### src/rtl/vec_chunk_fifo_if.sv
// vec_chunk_fifo_if: chunk write/read bus for vec_chunk_fifo; err_out exists only with VEC_CHUNK_FIFO_ERR_EN.
interface vec_chunk_fifo_if #(
    parameter int InVecLength = 8,
    parameter int WorkingRegs = 2,
    parameter int NBits = 8,
    parameter int DepthVecs = 2
);
    localparam int Depth = DepthVecs * InVecLength / WorkingRegs;
    localparam int OccW = $clog2(Depth) + 1;
    logic wr_en;
    logic [WorkingRegs-1:0][NBits-1:0] wr_data;
    logic wr_full;
    logic req_chunk;
    logic [WorkingRegs-1:0][NBits-1:0] rd_data;
    logic rd_last;
    logic vec_ready;
    logic [OccW-1:0] occupancy;
`ifdef VEC_CHUNK_FIFO_ERR_EN
    logic [1:0] err_out;
`endif
    modport master (
`ifdef VEC_CHUNK_FIFO_ERR_EN
        input err_out,
`endif
        output wr_en, wr_data, req_chunk,
        input wr_full, rd_data, rd_last, vec_ready, occupancy
    );
    modport slave (
`ifdef VEC_CHUNK_FIFO_ERR_EN
        output err_out,
`endif
        input wr_en, wr_data, req_chunk,
        output wr_full, rd_data, rd_last, vec_ready, occupancy
    );
endinterface

### src/rtl/vec_chunk_fifo.sv
// vec_chunk_fifo: FWFT chunk FIFO with whole-vector-ready flag for mlops stages.
// VEC_CHUNK_FIFO_ERR_EN adds sticky overflow/underflow flags on err_out.
module vec_chunk_fifo #(
    parameter int InVecLength = 8,
    parameter int WorkingRegs = 2,
    parameter int NBits = 8,
    parameter int DepthVecs = 2
) (
    input logic clk_in,
    input logic rst_in,
    vec_chunk_fifo_if.slave fifo
);
    localparam int ChunksPerVec = InVecLength / WorkingRegs;
    localparam int Depth = DepthVecs * ChunksPerVec;
    localparam int PtrW = Depth > 1 ? $clog2(Depth) : 1;
    localparam int OccW = $clog2(Depth) + 1;
    localparam int IdxW = ChunksPerVec > 1 ? $clog2(ChunksPerVec) : 1;

    typedef enum logic {IDLE, STREAM} state_t;

    logic [WorkingRegs-1:0][NBits-1:0] mem [Depth];
    logic [PtrW-1:0] wr_ptr, rd_ptr;
    logic [OccW-1:0] occ, occ_nxt;
    logic [IdxW-1:0] rd_idx, idx_nxt;
    state_t state, state_nxt;
    logic push, pop, vec_ready_q;

    assign pop = fifo.req_chunk && occ != '0;
    assign push = fifo.wr_en && (!fifo.wr_full || pop);
    assign occ_nxt = occ + OccW'(push) - OccW'(pop);
    assign fifo.wr_full = occ == OccW'(Depth);
    assign fifo.occupancy = occ;
    assign fifo.rd_data = occ != '0 ? mem[rd_ptr] : '0;
    assign fifo.rd_last = rd_idx == IdxW'(ChunksPerVec - 1) && occ != '0;
    assign fifo.vec_ready = vec_ready_q;

    // Single-chunk vectors never leave IDLE; otherwise the first pop starts a vector
    always_comb begin
        state_nxt = state;
        idx_nxt = rd_idx;
        if (pop && state == IDLE) begin
            state_nxt = ChunksPerVec > 1 ? STREAM : IDLE;
            idx_nxt = ChunksPerVec > 1 ? IdxW'(1) : '0;
        end else if (pop) begin
            state_nxt = fifo.rd_last ? IDLE : STREAM;
            idx_nxt = fifo.rd_last ? '0 : rd_idx + IdxW'(1);
        end
    end

    always_ff @(posedge clk_in or negedge rst_in) begin
        if (!rst_in) begin
            wr_ptr <= '0;
            rd_ptr <= '0;
            occ <= '0;
            rd_idx <= '0;
            state <= IDLE;
            vec_ready_q <= 1'b0;
        end else begin
            if (push) wr_ptr <= wr_ptr == PtrW'(Depth - 1) ? '0 : wr_ptr + PtrW'(1);
            if (pop) rd_ptr <= rd_ptr == PtrW'(Depth - 1) ? '0 : rd_ptr + PtrW'(1);
            occ <= occ_nxt;
            rd_idx <= idx_nxt;
            state <= state_nxt;
            vec_ready_q <= occ_nxt >= OccW'(ChunksPerVec) - OccW'(idx_nxt);
        end
    end

    always_ff @(posedge clk_in) begin
        if (push) mem[wr_ptr] <= fifo.wr_data;
    end

`ifdef VEC_CHUNK_FIFO_ERR_EN
    logic [1:0] err_q;
    always_ff @(posedge clk_in or negedge rst_in) begin
        if (!rst_in) err_q <= '0;
        else err_q <= err_q | {fifo.req_chunk && occ == '0, fifo.wr_en && !push};
    end
    assign fifo.err_out = err_q;
`endif
endmodule

### src/flat_wrapper.sv
// flat-port wrapper written by rule: the top's interface ports become plain ports
module vec_chunk_fifo_flat 
#(
    parameter int InVecLength = 8,
    parameter int WorkingRegs = 2,
    parameter int NBits = 8,
    parameter int DepthVecs = 2
)
  (clk_in, rst_in, fifo_wr_en, fifo_wr_data, fifo_req_chunk, fifo_wr_full, fifo_rd_data, fifo_rd_last, fifo_vec_ready, fifo_occupancy);
  vec_chunk_fifo_if #(.InVecLength(InVecLength), .WorkingRegs(WorkingRegs), .NBits(NBits), .DepthVecs(DepthVecs)) fifo_i ();
  input logic clk_in;
  input logic rst_in;
  input wire logic [$bits(fifo_i.wr_en)-1:0] fifo_wr_en;
  input wire logic [$bits(fifo_i.wr_data)-1:0] fifo_wr_data;
  input wire logic [$bits(fifo_i.req_chunk)-1:0] fifo_req_chunk;
  output wire logic [$bits(fifo_i.wr_full)-1:0] fifo_wr_full;
  output wire logic [$bits(fifo_i.rd_data)-1:0] fifo_rd_data;
  output wire logic [$bits(fifo_i.rd_last)-1:0] fifo_rd_last;
  output wire logic [$bits(fifo_i.vec_ready)-1:0] fifo_vec_ready;
  output wire logic [$bits(fifo_i.occupancy)-1:0] fifo_occupancy;
  assign fifo_i.wr_en = fifo_wr_en;
  assign fifo_i.wr_data = fifo_wr_data;
  assign fifo_i.req_chunk = fifo_req_chunk;
  assign fifo_wr_full = fifo_i.wr_full;
  assign fifo_rd_data = fifo_i.rd_data;
  assign fifo_rd_last = fifo_i.rd_last;
  assign fifo_vec_ready = fifo_i.vec_ready;
  assign fifo_occupancy = fifo_i.occupancy;
  vec_chunk_fifo #(.InVecLength(InVecLength), .WorkingRegs(WorkingRegs), .NBits(NBits), .DepthVecs(DepthVecs)) u_core (.clk_in(clk_in), .rst_in(rst_in), .fifo(fifo_i));
endmodule
### config.mk
export PLATFORM = asap7
export DESIGN_NAME = vec_chunk_fifo_flat
export DESIGN_NICKNAME = d
export VERILOG_FILES = /design/src/rtl/vec_chunk_fifo_if.sv /design/src/rtl/vec_chunk_fifo.sv /design/src/flat_wrapper.sv
export SDC_FILE = /design/constraint.sdc
export NUM_CORES = 1
export LEC_CHECK = 0
export BUFFER_PORTS_ARGS = -buffer_cell BUFx2_ASAP7_75t_R
export CORE_UTILIZATION = 45
export CORNER = TC
export CTS_CLUSTER_DIAMETER = 25
export CTS_CLUSTER_SIZE = 12
export DETAILED_ROUTE_END_ITERATION = 10
export HOLD_SLACK_MARGIN = 2.0
export PLACE_DENSITY = 0.64
export SKIP_LAST_GASP = 1
export SYNTH_ARGS = -nofsm -noshare
export SYNTH_HDL_FRONTEND = slang
export SYNTH_SLANG_ARGS = --single-unit
### constraint.sdc
# times in ps, capacitances in fF
create_clock -name clk_in -period 290 [get_ports clk_in]
set_input_delay 58 -clock clk_in [delete_from_list [all_inputs] [get_ports clk_in]]
set_output_delay 58 -clock clk_in [all_outputs]
set_load 1 [all_outputs]
# After elaboration in Yosys (flattened, before gate mapping)

Memory sizes are Yosys's and may differ from the RTL's.
Index checks and enable logic that the tools add are counted.

Add/sub/neg operators: 6
Reductions and logical operators: 8
Bitwise gates (word level): 1
Muxes and demuxes: 11
Magnitude comparators: 1
Equality and inequality tests: 4
$mul: 0
Div/mod/pow operators: 0
Shifts and indexed selects: 0

Operators with widths:

| cell                  | number |
|---|---|
| $mux W16              | 1 |
| $add A3 B1 Y3 const B | 2 |
| $eq A3 B3 Y1 const B  | 2 |
| $mux W2               | 3 |
| $mux W3               | 2 |
| $mux W1               | 5 |
| $add A4 B1 Y4         | 1 |
| $eq A4 B4 Y1 const B  | 1 |
| $ge A4 B4 Y1          | 1 |
| $logic_and A1 B1 Y1   | 4 |
| $reduce_bool A4 Y1    | 1 |
| $sub A3 B2 Y4 const A | 1 |
| $sub A4 B1 Y4         | 1 |
| $add A2 B1 Y2 const B | 1 |
| $eq A2 B2 Y1 const B  | 1 |
| $reduce_bool A2 Y1    | 1 |
| $logic_not A1 Y1      | 1 |
| $logic_or A1 B1 Y1    | 1 |
| $not A1 Y1            | 1 |

Bits in read-only memories: 0
Logic and storage cells: 38
Input bits: 20
Memories: 1
Output and inout bits: 23
Memory bits (writable): 128
Flip-flop bits (word level): 14
Bits in latches: 0

Memory list:

| name       | depth | bits a word | rd ports | clocked after Yosys merged registers in | wr ports | line                 | RTL |
|---|---|---|---|---|---|---|---|
| u_core.mem | 8     | 16          | 1        | 0                                       | 1        | vec_chunk_fifo.sv:21 | `logic [WorkingRegs-1:0][NBits-1:0] mem [Depth];` |

# Depth between registers and ports, before layout

Gate-level depths: netlist (run 1).

Depth in word-level cells: 7
Gate-level depth with buffers: 8
Depth with buffers taken out: 7

# Worst setup path after synthesis (run 1)

Ideal clock, no wire load.

Path kind: flip-flop to flip-flop
Start: register u_core.occ[1] (netlist: u_core.fifo.occupancy[1])
End: register u_core.vec_ready_q (netlist: u_core.fifo.vec_ready)
Cell stages (with the launch flop): 8
Period minus slack after synthesis: 316.4 ps
Setup slack: -26.4 ps
Library setup time: 8.5 ps
Data required time: 281.5 ps
Data arrival time: 308.0 ps
Buffers on the path: 1
Path through: DFFASRHQNx1 -> AND3x2 -> AO31x2 -> BUFx6f -> AO21x1 -> FAx1 -> OA211x2 -> OR4x1

Longest elaborated chain between the ends: 7
Elaborated cells on any way between the ends: 15
Classes of those cells: add/sub: 3; order compare: 1; eq/ne: 1; mux: 3; reduce/logical: 7

RTL lines:

| item                                                    | line                                       | RTL |
|---|---|---|
| start, declared                                         | vec_chunk_fifo.sv:23                       | `logic [OccW-1:0] occ, occ_nxt;` |
| start signal, assigned                                  | vec_chunk_fifo.sv:61                       | `occ <= occ_nxt;` |
| $eq A4 B4 Y1 or $reduce_bool A4 Y1 (tied branches)      | vec_chunk_fifo.sv:31, vec_chunk_fifo.sv:28 |  |
| $logic_not A1 Y1 or $logic_and A1 B1 Y1 (tied branches) | vec_chunk_fifo.sv:29, vec_chunk_fifo.sv:28 |  |
| $logic_or A1 B1 Y1                                      | vec_chunk_fifo.sv:29                       | `assign push = fifo.wr_en && (!fifo.wr_full \|\| pop);` |
| $logic_and A1 B1 Y1                                     | vec_chunk_fifo.sv:29                       |  |
| $add A4 B1 Y4                                           | vec_chunk_fifo.sv:30                       | `assign occ_nxt = occ + OccW'(push) - OccW'(pop);` |
| $sub A4 B1 Y4 (*)                                       | vec_chunk_fifo.sv:30                       |  |
| named net u_core.occ_nxt[1]                             | vec_chunk_fifo.sv:23                       |  |
| $ge A4 B4 Y1 (*)                                        | vec_chunk_fifo.sv:64                       | `vec_ready_q <= occ_nxt >= OccW'(ChunksPerVec) - OccW'(idx_nxt);` |
| end signal, assigned                                    | vec_chunk_fifo.sv:64                       |  |
| end, declared                                           | vec_chunk_fifo.sv:26                       | `logic push, pop, vec_ready_q;` |

The timed path passes the listed nets; every way through them passes the cells marked *.
A chain may end at the register's enable or synchronous reset.

# Worst setup path in the final report (run 1)

Start: register u_core.rd_ptr[0]
End: output port fifo_rd_data[6]

Longest elaborated chain between the ends: 2

RTL lines:

| item                   | line                 | RTL |
|---|---|---|
| start, declared        | vec_chunk_fifo.sv:22 | `logic [PtrW-1:0] wr_ptr, rd_ptr;` |
| start signal, assigned | vec_chunk_fifo.sv:60 | `if (pop) rd_ptr <= rd_ptr == PtrW'(Depth - 1) ? '0 : rd_ptr + PtrW'(1);` |
| $mem_v2 Z8 W16         | --                   |  |
| $mux W16               | vec_chunk_fifo.sv:33 | `assign fifo.rd_data = occ != '0 ? mem[rd_ptr] : '0;` |
| end, declared          | flat_wrapper.sv:17   | `output wire logic [$bits(fifo_i.rd_data)-1:0] fifo_rd_data;` |

No other way between the ends.

==> flow_summary.toml, run 1 <==
[final_layout]
antennaDiodeCount = 0
drive_above_1_share_pct = 46.3
synthToLayoutAreaGrowth_pct = 22.7
fin_nets = 895

[sta]
post-route-period-util_pct = 134
setup_total_negative_slack_ps = -2049
hold_viol = 0
slew_violations = 0
period_needed_ps = 390
max_freq_mhz = 2560
setup_slack_ps = -99.9
hold_slack_ps = 7.15
tightestPinTransition_ps = 73.8
slew_headroom_pct = 76.9
setup_viol = 99
rsz0062_at_grt = "true"
finClkSkew_ps = 4.73

[synthesis]
synth_top_area_cell = "DFFHQNx1"
avgSynthCellArea_um2 = 0.128
synth_cells = 768
synthArstFlopShare_pct = 9.86
synth.most_common_cell = "NAND2x1"
netlist.area_leader.share_pct = 37.9
ys_types = 30
yosys_register_bits = 142
synthTopCellsByCount = "163 x NAND2x1, 128 x DFFHQNx1, 100 x OA21x2"
synth_area_um2 = 98.4
synth_ff_type = "DFFHQNx1"
ys_seq_area_share_pct = 43.3
yosys_warnings = 1
synth.area.top_cells = "DFFHQNx1 38%, NAND2x1 14%, OA21x2 10%"

[place]
io_buffers = 42
place_congestion = 0.538
hpwl_um = 1250

[floorplan]
dieArea_um2 = 282
die_width_um = 16.8
pin_count = 43
core-area_um2 = 215
rows = 54
die_h_um = 16.8
initial_core_util_pct = 45.8

[clocking]
cts_tree = "built"
clk_pin_slew_ps = 17
htreeDepth = 4
clk_latency_ps = 84
cts_made_buffers = 17
clock_path_buffers = 2
clock_sinks = 142
cts_root_buf = "BUFx4"

[drt]
drt_first_iter_violations = 111
postRouteAntennaNets = 0
totalWireLength_um = 2180
routedWlPerCell_um = 2.19
via_per_inst = 7.06
vias = 7026
dr.pass1.iters = 4
drc = 0

[global_routing]
overflow = 0
grt_pass1_vias = 6326
grt_start_max_net_pins = 33
track_usage_pct = 8.57
grt_pass1_wl_um = 3100

[pwr]
p_leak_nw = 109
pwr_density_cell_mw_per_mm2 = 31600
report.power.total_mw = 3.81
peakVddDrop_mv = 8.58

[worst_setup_path]
worstPathMaxFanout = 19
required_ps = 232
crit_slowest_cell = "DFFASRHQNx1"
critPathArrivalTime_ps = 332
end_kind = "output port"
cp_common_cell = "BUFx6f"
critical_path_class = "flop to output port"
crit_chain = "BUFx6f, BUFx6f, NAND2x1, OA211x2, OR3x1, AND3x1, BUFx2"
cpPeakStageDelay_ps = 63
cp-start-kind = "flop"

[run_status]
violations = "setup timing"
status = "finished with violations"

[hold_path]
holdCritPathClass = "input port to flop"

[run]
cap_violations = 0
-- worst max-delay path: cells and delay by family, from the launching register on --
kind / cells / cell delay, ps
AOI/OAI and AO/OA: 1 / 37
buffers and inverters: 3 / 82
DFF: 1 / 63
and+or+nand+nor: 3 / 61
-- sequential cells by signal, summed over array words and instances, names as in the netlist --
register / count
u_core.wr_ptr: 3
u_core.state: 1
u_core.rd_ptr: 3
u_core.rd_idx: 2
u_core.fifo.occupancy: 4
u_core.fifo.vec_ready: 1
u_core.mem: 128
-- layout by cell type (no fill, tap or decap), drive strengths merged --
master       n
NAND2      163
BUF        150
DFFHQN     128
OA21       100
INV         92
OA211       66
OR3         39
NOR2        34
AO21        34
AND3        18
DFFASRHQN   14
TIEHI       14
OR4          9
XNOR2        7
AND2         5
AND4         3
OR2          2
OAI21        2
XOR2         1
AO32         1
AO31         1
OR5          1
AO221        1
NOR3         1
FA           1
-- cell type report --
class	instances	area [µm²]
multi-input combinational	489	51.0
tie	14	0.612
sequential	142	42.6
timing repair buffer	129	14.4
inverter	81	3.67
fill	1060	94.2
clock inverter	11	0.962
clock buffer	21	4.29
tap	108	3.15
-- per-layer routing --
metal / wire length [µm] / vias to the layer above / track usage, % / part of all wire (%)
M5: 39 / 0 / 1.96 / 1.8
M3: 1110 / 368 / 17.5 / 51
M4: 179 / 49 / 2.46 / 8.2
M1: - / 2734 / - / -
M2: 844 / 3875 / 19.7 / 39
M6: 0 / 0 / 0 / 0
M7: 0 / - / 0 / 0
-- power breakdown --
part           internal [mW]  switching (mW)  leakage [nW]
combinational           1.10           0.786          69.6
sequential              1.09           0.259          31.6
clock                  0.326           0.247          7.55
-- cells by family (layout without fill, tap and decap cells) --
| kind of cell | count (synthesis) | in the layout | synth area share (%) |
|---|---|---|---|
| AND/OR/NAND/NOR | 275 | 275 | 24.8 |
| other | 1 | 14 | 0.0445 |
| adder cells (fa/ha/maj) | 1 | 1 | 0.207 |
| XOR/XNOR | 8 | 8 | 1.30 |
| AO/OA/AOI/OAI | 205 | 205 | 22.0 |
| buffers and inverters | 136 | 242 | 8.37 |
| flip-flops | 142 | 142 | 43.3 |
-- repair_timing --
item	in CTS	in global routing
hold buffers	2	0
setup endpoints to repair	49	115
pin swaps	4	11
cloned	3	16
endpoints found under the hold margin	14	0
setup buffers	9	7
gates resized for setup	22	117
-- final timing paths --
| kind | start | endpoint | slack [ps] | cells past startpoint |
|---|---|---|---|---|
| min in group asynchronous | rst_in | u_core.fifo.occupancy[2] | 9 | 3 |
| worst min-delay path | fifo_wr_data[2] | u_core.mem[1][2] | 7 | 2 |
| worst max register to register | u_core.fifo.occupancy[0] | u_core.fifo.vec_ready | -18 | 9 |
| max in group asynchronous | rst_in | u_core.rd_idx[0] | 256 | 3 |
| worst max-delay path | u_core.rd_ptr[0] | fifo_rd_data[6] | -100 | 7 |
| worst min register to register | u_core.mem[3][12] | u_core.mem[3][12] | 66 | 2 |
-- metrics by stage --
| stage | util (%) | setup slack (ps) | instance area [µm²] | instances |
|---|---|---|---|---|
| final | 56.2 | -99.9 | 121 | 995 |
| after global routing | 56.2 | -113 | 121 | 995 |
| after CTS | 52.7 | -101 | 113 | 973 |
| after detailed placement | 49.3 | -21.4 | 106 | 927 |
| after global placement | 49.3 | -13.1 | 106 | 927 |
| after floorplan | - | -26.4 | 99.1 | 781 |
Note: power is estimated with default switching activity, not from simulation.
==> inputs of run 2 (changes only) <==
Settings changed: ABC_AREA set to 1, GPL_TIMING_DRIVEN set to 0, PLACE_DENSITY 0.64 to 0.62.
Clock period 290 ps to 365 ps, I/O delays scaled along.
==> run 2 against run 1 <==
  * The run still ends with setup timing unresolved
  * Largest power group unchanged
  * Combinational power is 21% lower
  * Clock-buffer cell count is 6 higher
  * Worst setup slack better by 58 ps
  * Clock skew is 0.75 ps higher
  * Hold slack better by 0.46 ps
  * Cell count is 0.20% lower
  * Routed wire length is 5.1% higher
  * Global-route usage is 1.3 points higher
  * Clock power is 0.9% higher
  * Non-clock buffer count is 11 lower
  * Sequential share of layout area is 0.26 points higher
  * Register-to-register slack better by 53 ps
  * Critical endpoint is now fifo_rd_data[4]
  * Highest routed layer unchanged
==> flow_summary.toml, run 2 <==
[pwr]
pwr_density_cell_mw_per_mm2 = 25700
peakVddDrop_mv = 8.82
p_leak_nw = 105

[sta]
tightestPinTransition_ps = 69.1
hold_viol = 0
max_freq_mhz = 2460
period_needed_ps = 407
rsz0062_at_grt = "true"
setup_slack_ps = -41.9
finClkSkew_ps = 5.48
post-route-period-util_pct = 111
setup_total_negative_slack_ps = -597
setup_viol = 16
slew_violations = 0
slew_headroom_pct = 78.4

[worst_setup_path]
worstPathMaxFanout = 5
critPathArrivalTime_ps = 334
crit_slowest_cell = "DFFASRHQNx1"
critical_path_class = "flop to output port"
startpoint = "u_core.rd_ptr[0]"
r2r_end = "u_core.fifo.vec_ready"
crit_chain = "BUFx3, NOR2x2, BUFx6f, BUFx12f, AO221x1, OA211x2, BUFx2"
r2r_cells = 10
path_depth = 7
r2r_slack_ps = 35
cp-start-kind = "flop"
r2r-start = "u_core.fifo.occupancy[0]"
critPathCapture = "fifo_rd_data[4]"
path_delay_family = "buffers and inverters"
cpPeakStageDelay_ps = 68
required_ps = 292
end_kind = "output port"
cp_num_buf_inv = 4

[synthesis]
ys_seq_area_share_pct = 42.1
synth_top_area_cell = "DFFHQNx1"
synth.most_common_cell = "DFFHQNx1"
ys_types = 29
yosys_register_bits = 142
synth_cells = 770
yosys_warnings = 1
synth.area.top_cells = "DFFHQNx1 37%, OAI21x1 10%, NAND2x1 9.0%"
netlist.area_leader.share_pct = 36.9
synth_area_um2 = 101
synthArstFlopShare_pct = 9.86
synthTopCellsByCount = "128 x DFFHQNx1, 104 x NAND2x1, 102 x INVx1"
synth_ff_type = "DFFHQNx1"
avgSynthCellArea_um2 = 0.131

[global_routing]
overflow = 0
track_usage_pct = 9.87
grt_start_max_net_pins = 17
grt_pass1_vias = 6442
grt_pass1_wl_um = 3440

[hold_path]
holdCritPathClass = "input port to asynchronous set/reset pin"

[place]
placed_cell_area_um2 = 108
hpwl_um = 1700
place_congestion = 0.564
place_inst = 935
io_buffers = 42
dp_slack_ps = -17.9

[final_layout]
drive_above_1_share_pct = 26.4
top_register = "u_core.mem"
utilization_pct = 54.0
layout_common_cells = "128 x DFFHQNx1, 102 x NAND2x1, 101 x AO21x1, 96 x INVx1, 90 x OAI21x1"
n_fill_cell = 1126
antennaDiodeCount = 0
mostFrequentLayoutCell = "DFFHQNx1"
fin_cells = 993
synthToLayoutAreaGrowth_pct = 18.4
stdcell_area_um2 = 120
fin_nets = 891
largest_reg_flops = 128

[floorplan]
die_h_um = 17.0
die_width_um = 17.0
core-area_um2 = 222
initial_core_util_pct = 45.6
pin_count = 43
rows = 55
dieArea_um2 = 289

[drt]
drc = 0
dr.pass1.iters = 3
routedWlPerCell_um = 2.30
postRouteAntennaNets = 0
vias = 6831
via_per_inst = 6.88
drt_first_iter_violations = 108
totalWireLength_um = 2290

[clocking]
cts_root_buf = "BUFx4"
cts_made_buffers = 17
clk_pin_slew_ps = 16
clk_latency_ps = 84
cts_tree = "built"
clock_sinks = 142
clock_path_buffers = 2
htreeDepth = 4

[run_status]
violations = "setup timing"
status = "finished with violations"

[run]
cap_violations = 0
run 2: metrics by stage:
stage	hold slack, ps	total power, mW
finish	7.61	3.08
global route	4.01	3.18
CTS	5.11	3.04
detailed placement	50.9	2.36
global placement	50.5	2.34
floorplan	49.4	2.10
run 2: worst min-delay path by stage:
| stage | from | end | slack (ps) | cells past startpoint |
|---|---|---|---|---|
| detailed placement | u_core.mem[5][13] | u_core.mem[5][13] | 51 | 1 |
| global placement | u_core.mem[5][11] | u_core.mem[5][11] | 50 | 1 |
| floorplan | u_core.mem[5][10] | u_core.mem[5][10] | 49 | 1 |
| CTS | rst_in | u_core.rd_idx[1] | 5 | 2 |
| finish | rst_in | u_core.rd_idx[1] | 8 | 2 |
| global route | rst_in | u_core.rd_idx[1] | 4 | 2 |
run 2: area by class of cell:
type	count	area (µm²)	share of cell area [%]
repair buffers	68	6.09	5.09
flip-flops and latches	142	42.6	35.6
multi-input cells	474	48.1	40.1
plain buffers	50	7.44	6.20
inverters	103	4.74	3.95
tie cells	14	0.612	0.511
clock buffers	27	6.36	5.30
well taps	110	3.21	2.68
clock inverters	5	0.700	0.584
run 2: cell families (layout without fill, tap and decap cells):
family          count (synthesis)  count (layout)  synth area share, %
compound gates                266             266                 28.2
xor+xnor                        7               7                 1.11
fa+ha+maj                       1               1                0.202
buf+inv                       153             253                 10.6
flops                         142             142                 42.1
other cells                     1              14               0.0432
simple gates                  200             200                 17.7
run 2: repair_timing:
action                                  in CTS  in global routing
hold buffers                                 1                  0
gates resized for setup                     63                 16
hold endpoints to repair                    14                  0
setup buffers                               18                  4
endpoints found under the setup margin      18                 17
cloned                                       1                  2
pin swaps                                   14                 10
run 2: per-layer routing:
layer | wire (µm) | track usage (%) | part of all wire [%]
M7 | 0 | 0 | 0
M6 | 0 | 0 | 0
M5 | 34 | 1.72 | 1.5
M4 | 221 | 2.63 | 9.7
M3 | 1120 | 19.7 | 49
M2 | 910 | 24.0 | 40
run 2: power breakdown:
| group | internal (mW) | switching, mW |
|---|---|---|
| Clock | 0.378 | 0.199 |
| Sequential | 0.877 | 0.140 |
| Combinational | 0.761 | 0.724 |
| Total | 2.02 | 1.06 |
==> inputs of run 3 (changes only) <==
Settings changed: ABC_AREA 1 to not set.
==> run 3 against run 2 <==
  * The flow still finishes with violations (setup timing)
  * Total power fell by 5.0%
  * Die area shrank 2.5%
  * Sequential share of layout area increased by 2.3 points
  * Routed wire length down 4.4%
  * Global-route usage shrank 0.23 points
  * Fmax decreased by 1.5%
  * Sequential cell count stayed put
  * Cell count shrank 2.6%
  * Non-clock buffer count is 14 lower
  * Via count increased by 0.45%
  * Largest power group unchanged
  * Highest routed layer unchanged
==> flow_summary.toml, run 3 (synthesized netlist as in run 1, its figures left out) <==
[place]
hpwl_um = 1590
placed_cell_area_um2 = 105
dp_slack_ps = -6.01
io_buffers = 42
place_congestion = 0.556

[floorplan]
core-area_um2 = 215
die_width_um = 16.8
pin_count = 43
dieArea_um2 = 282
initial_core_util_pct = 45.8
rows = 54
die_h_um = 16.8

[drt]
drc = 0
via_per_inst = 7.10
postRouteAntennaNets = 0
wl_m2_um = 907
totalWireLength_um = 2190
dr.pass1.iters = 3
vias = 6862
top_layer_used = "M5"
drt_first_iter_violations = 119
wl_m3_um = 1100
dr_wl_m4_um = 152
routedWlPerCell_um = 2.26

[final_layout]
stdcell_area_um2 = 113
fin_nets = 870
multiInputGateArea_um2 = 47.5
utilization_pct = 52.4
layout_common_cells = "162 x NAND2x1, 128 x DFFHQNx1, 100 x OA21x2, 77 x INVx1"
synthToLayoutAreaGrowth_pct = 14.6
seq_area_um2 = 42.6
drive_above_1_share_pct = 37.7
top_register = "u_core.mem"
mostFrequentLayoutCell = "NAND2x1"
antennaDiodeCount = 0
largest_reg_flops = 128
n_fill_cell = 1107

[sta]
setup_slack_ps = -48.2
finClkSkew_ps = 8.45
slew_headroom_pct = 77.2
period_needed_ps = 413
slew_violations = 0
post-route-period-util_pct = 113
max_freq_mhz = 2420
hold_viol = 0
hold_slack_ps = 20.5
setup_viol = 16
rsz0062_at_grt = "true"
tightestPinTransition_ps = 73.0

[clocking]
clock_path_buffers = 2
htreeDepth = 4
cts_tree = "built"
clock_sinks = 142
clk_latency_ps = 86
clk_pin_slew_ps = 15
cts_made_buffers = 17
cts_root_buf = "BUFx4"

[worst_setup_path]
end_kind = "output port"
critical_path_class = "flop to output port"
crit_chain = "BUFx6f, BUFx12f, BUFx12f, NAND2x1, OA211x2, OR3x1, AND3x1, BUFx3"
cpPeakStageDelay_ps = 62
crit_slowest_cell = "DFFASRHQNx1"
path_delay_family = "buffers and inverters"
worstPathMaxFanout = 8
cp_num_buf_inv = 4
cp_common_cell = "BUFx12f"
cp-start-kind = "flop"
required_ps = 292
critPathArrivalTime_ps = 340

[global_routing]
track_usage_pct = 9.64
grt_pass1_vias = 6459
overflow = 0
grt_start_max_net_pins = 17
grt_pass1_wl_um = 3380

[run_status]
violations = "setup timing"
status = "finished with violations"

[pwr]
pwr_density_cell_mw_per_mm2 = 25900
p_leak_nw = 93.2
peakVddDrop_mv = 5.41

[run]
cap_violations = 0

[hold_path]
holdCritPathClass = "input port to asynchronous set/reset pin"
run 3: cell types whose count changed in the layout (fill, tap and decap cells not counted), moves of 11 or more:
cell      change
OAI21x1      -88
AO21x1       -67
NAND2x1      +60
OA211x2      +57
OA21x2       +57
BUFx2        +28
NOR2x1       -25
OR3x1        +25
BUFx3        -22
INVx1        -19
AOI221x1     -11
BUFx6f       -11
run 3: cell type report:
cell class | instances | share of cell area, %
tie | 14 | 0.543
sequential | 142 | 37.8
multi-input combinational | 489 | 42.2
clock buffer | 27 | 4.67
buffer | 55 | 5.19
timing repair buffer | 49 | 3.48
inverter | 81 | 3.19
tap | 108 | 2.79
clock inverter | 2 | 0.129
run 3: layer usage:
layer	up-vias	track usage, %
M7	-	0
M6	0	0
M5	0	2.02
M4	33	2.34
M3	309	19.9
M2	3838	22.6
M1	2682	-
run 3: through the flow:
stage	setup TNS (ps)	instances	total power, mW
floorplan	0	781	2.14
global placement	-34.9	931	2.37
detailed placement	-29.1	931	2.38
CTS	-710	966	2.92
global route	-945	967	3.02
finish	-740	967	2.92
run 3: path summary, 6_finish.rpt:
path / startpoint / endpoint / slack (ps) / depth (start not counted)
worst min register to register: u_core.mem[5][9] / u_core.mem[5][9] / 66 / 2
worst min-delay path: rst_in / u_core.wr_ptr[1] / 21 / 3
min in group clk_in: fifo_wr_data[7] / u_core.mem[0][7] / 22 / 2
worst max-delay path: u_core.rd_ptr[0] / fifo_rd_data[14] / -48 / 8
worst max register to register: u_core.fifo.occupancy[1] / u_core.fifo.vec_ready / 18 / 7
max in group asynchronous: rst_in / u_core.rd_idx[1] / 319 / 3
run 3: report_power, final:
group	total, mW	leakage [nW]	internal, mW	switching, mW
Clock	0.469	7.91	0.296	0.174
Sequential	1.04	31.6	0.869	0.174
Combinational	1.41	53.7	0.796	0.616
Total	2.92	93.2	1.96	0.963
run 3: what timing repair did:
item,4_1_cts,5_1_grt
hold buffers,1,1
resized for setup,47,2
cloned,4,0
endpoints found under the hold margin,14,1
setup endpoints to repair,16,16
setup buffers,1,0
pin swaps,11,2
run 3: worst min-delay path, delay by kind of cell:
| family | cells | cell delay [ps] |
|---|---|---|
| buffers and inverters | 3 | 64 |
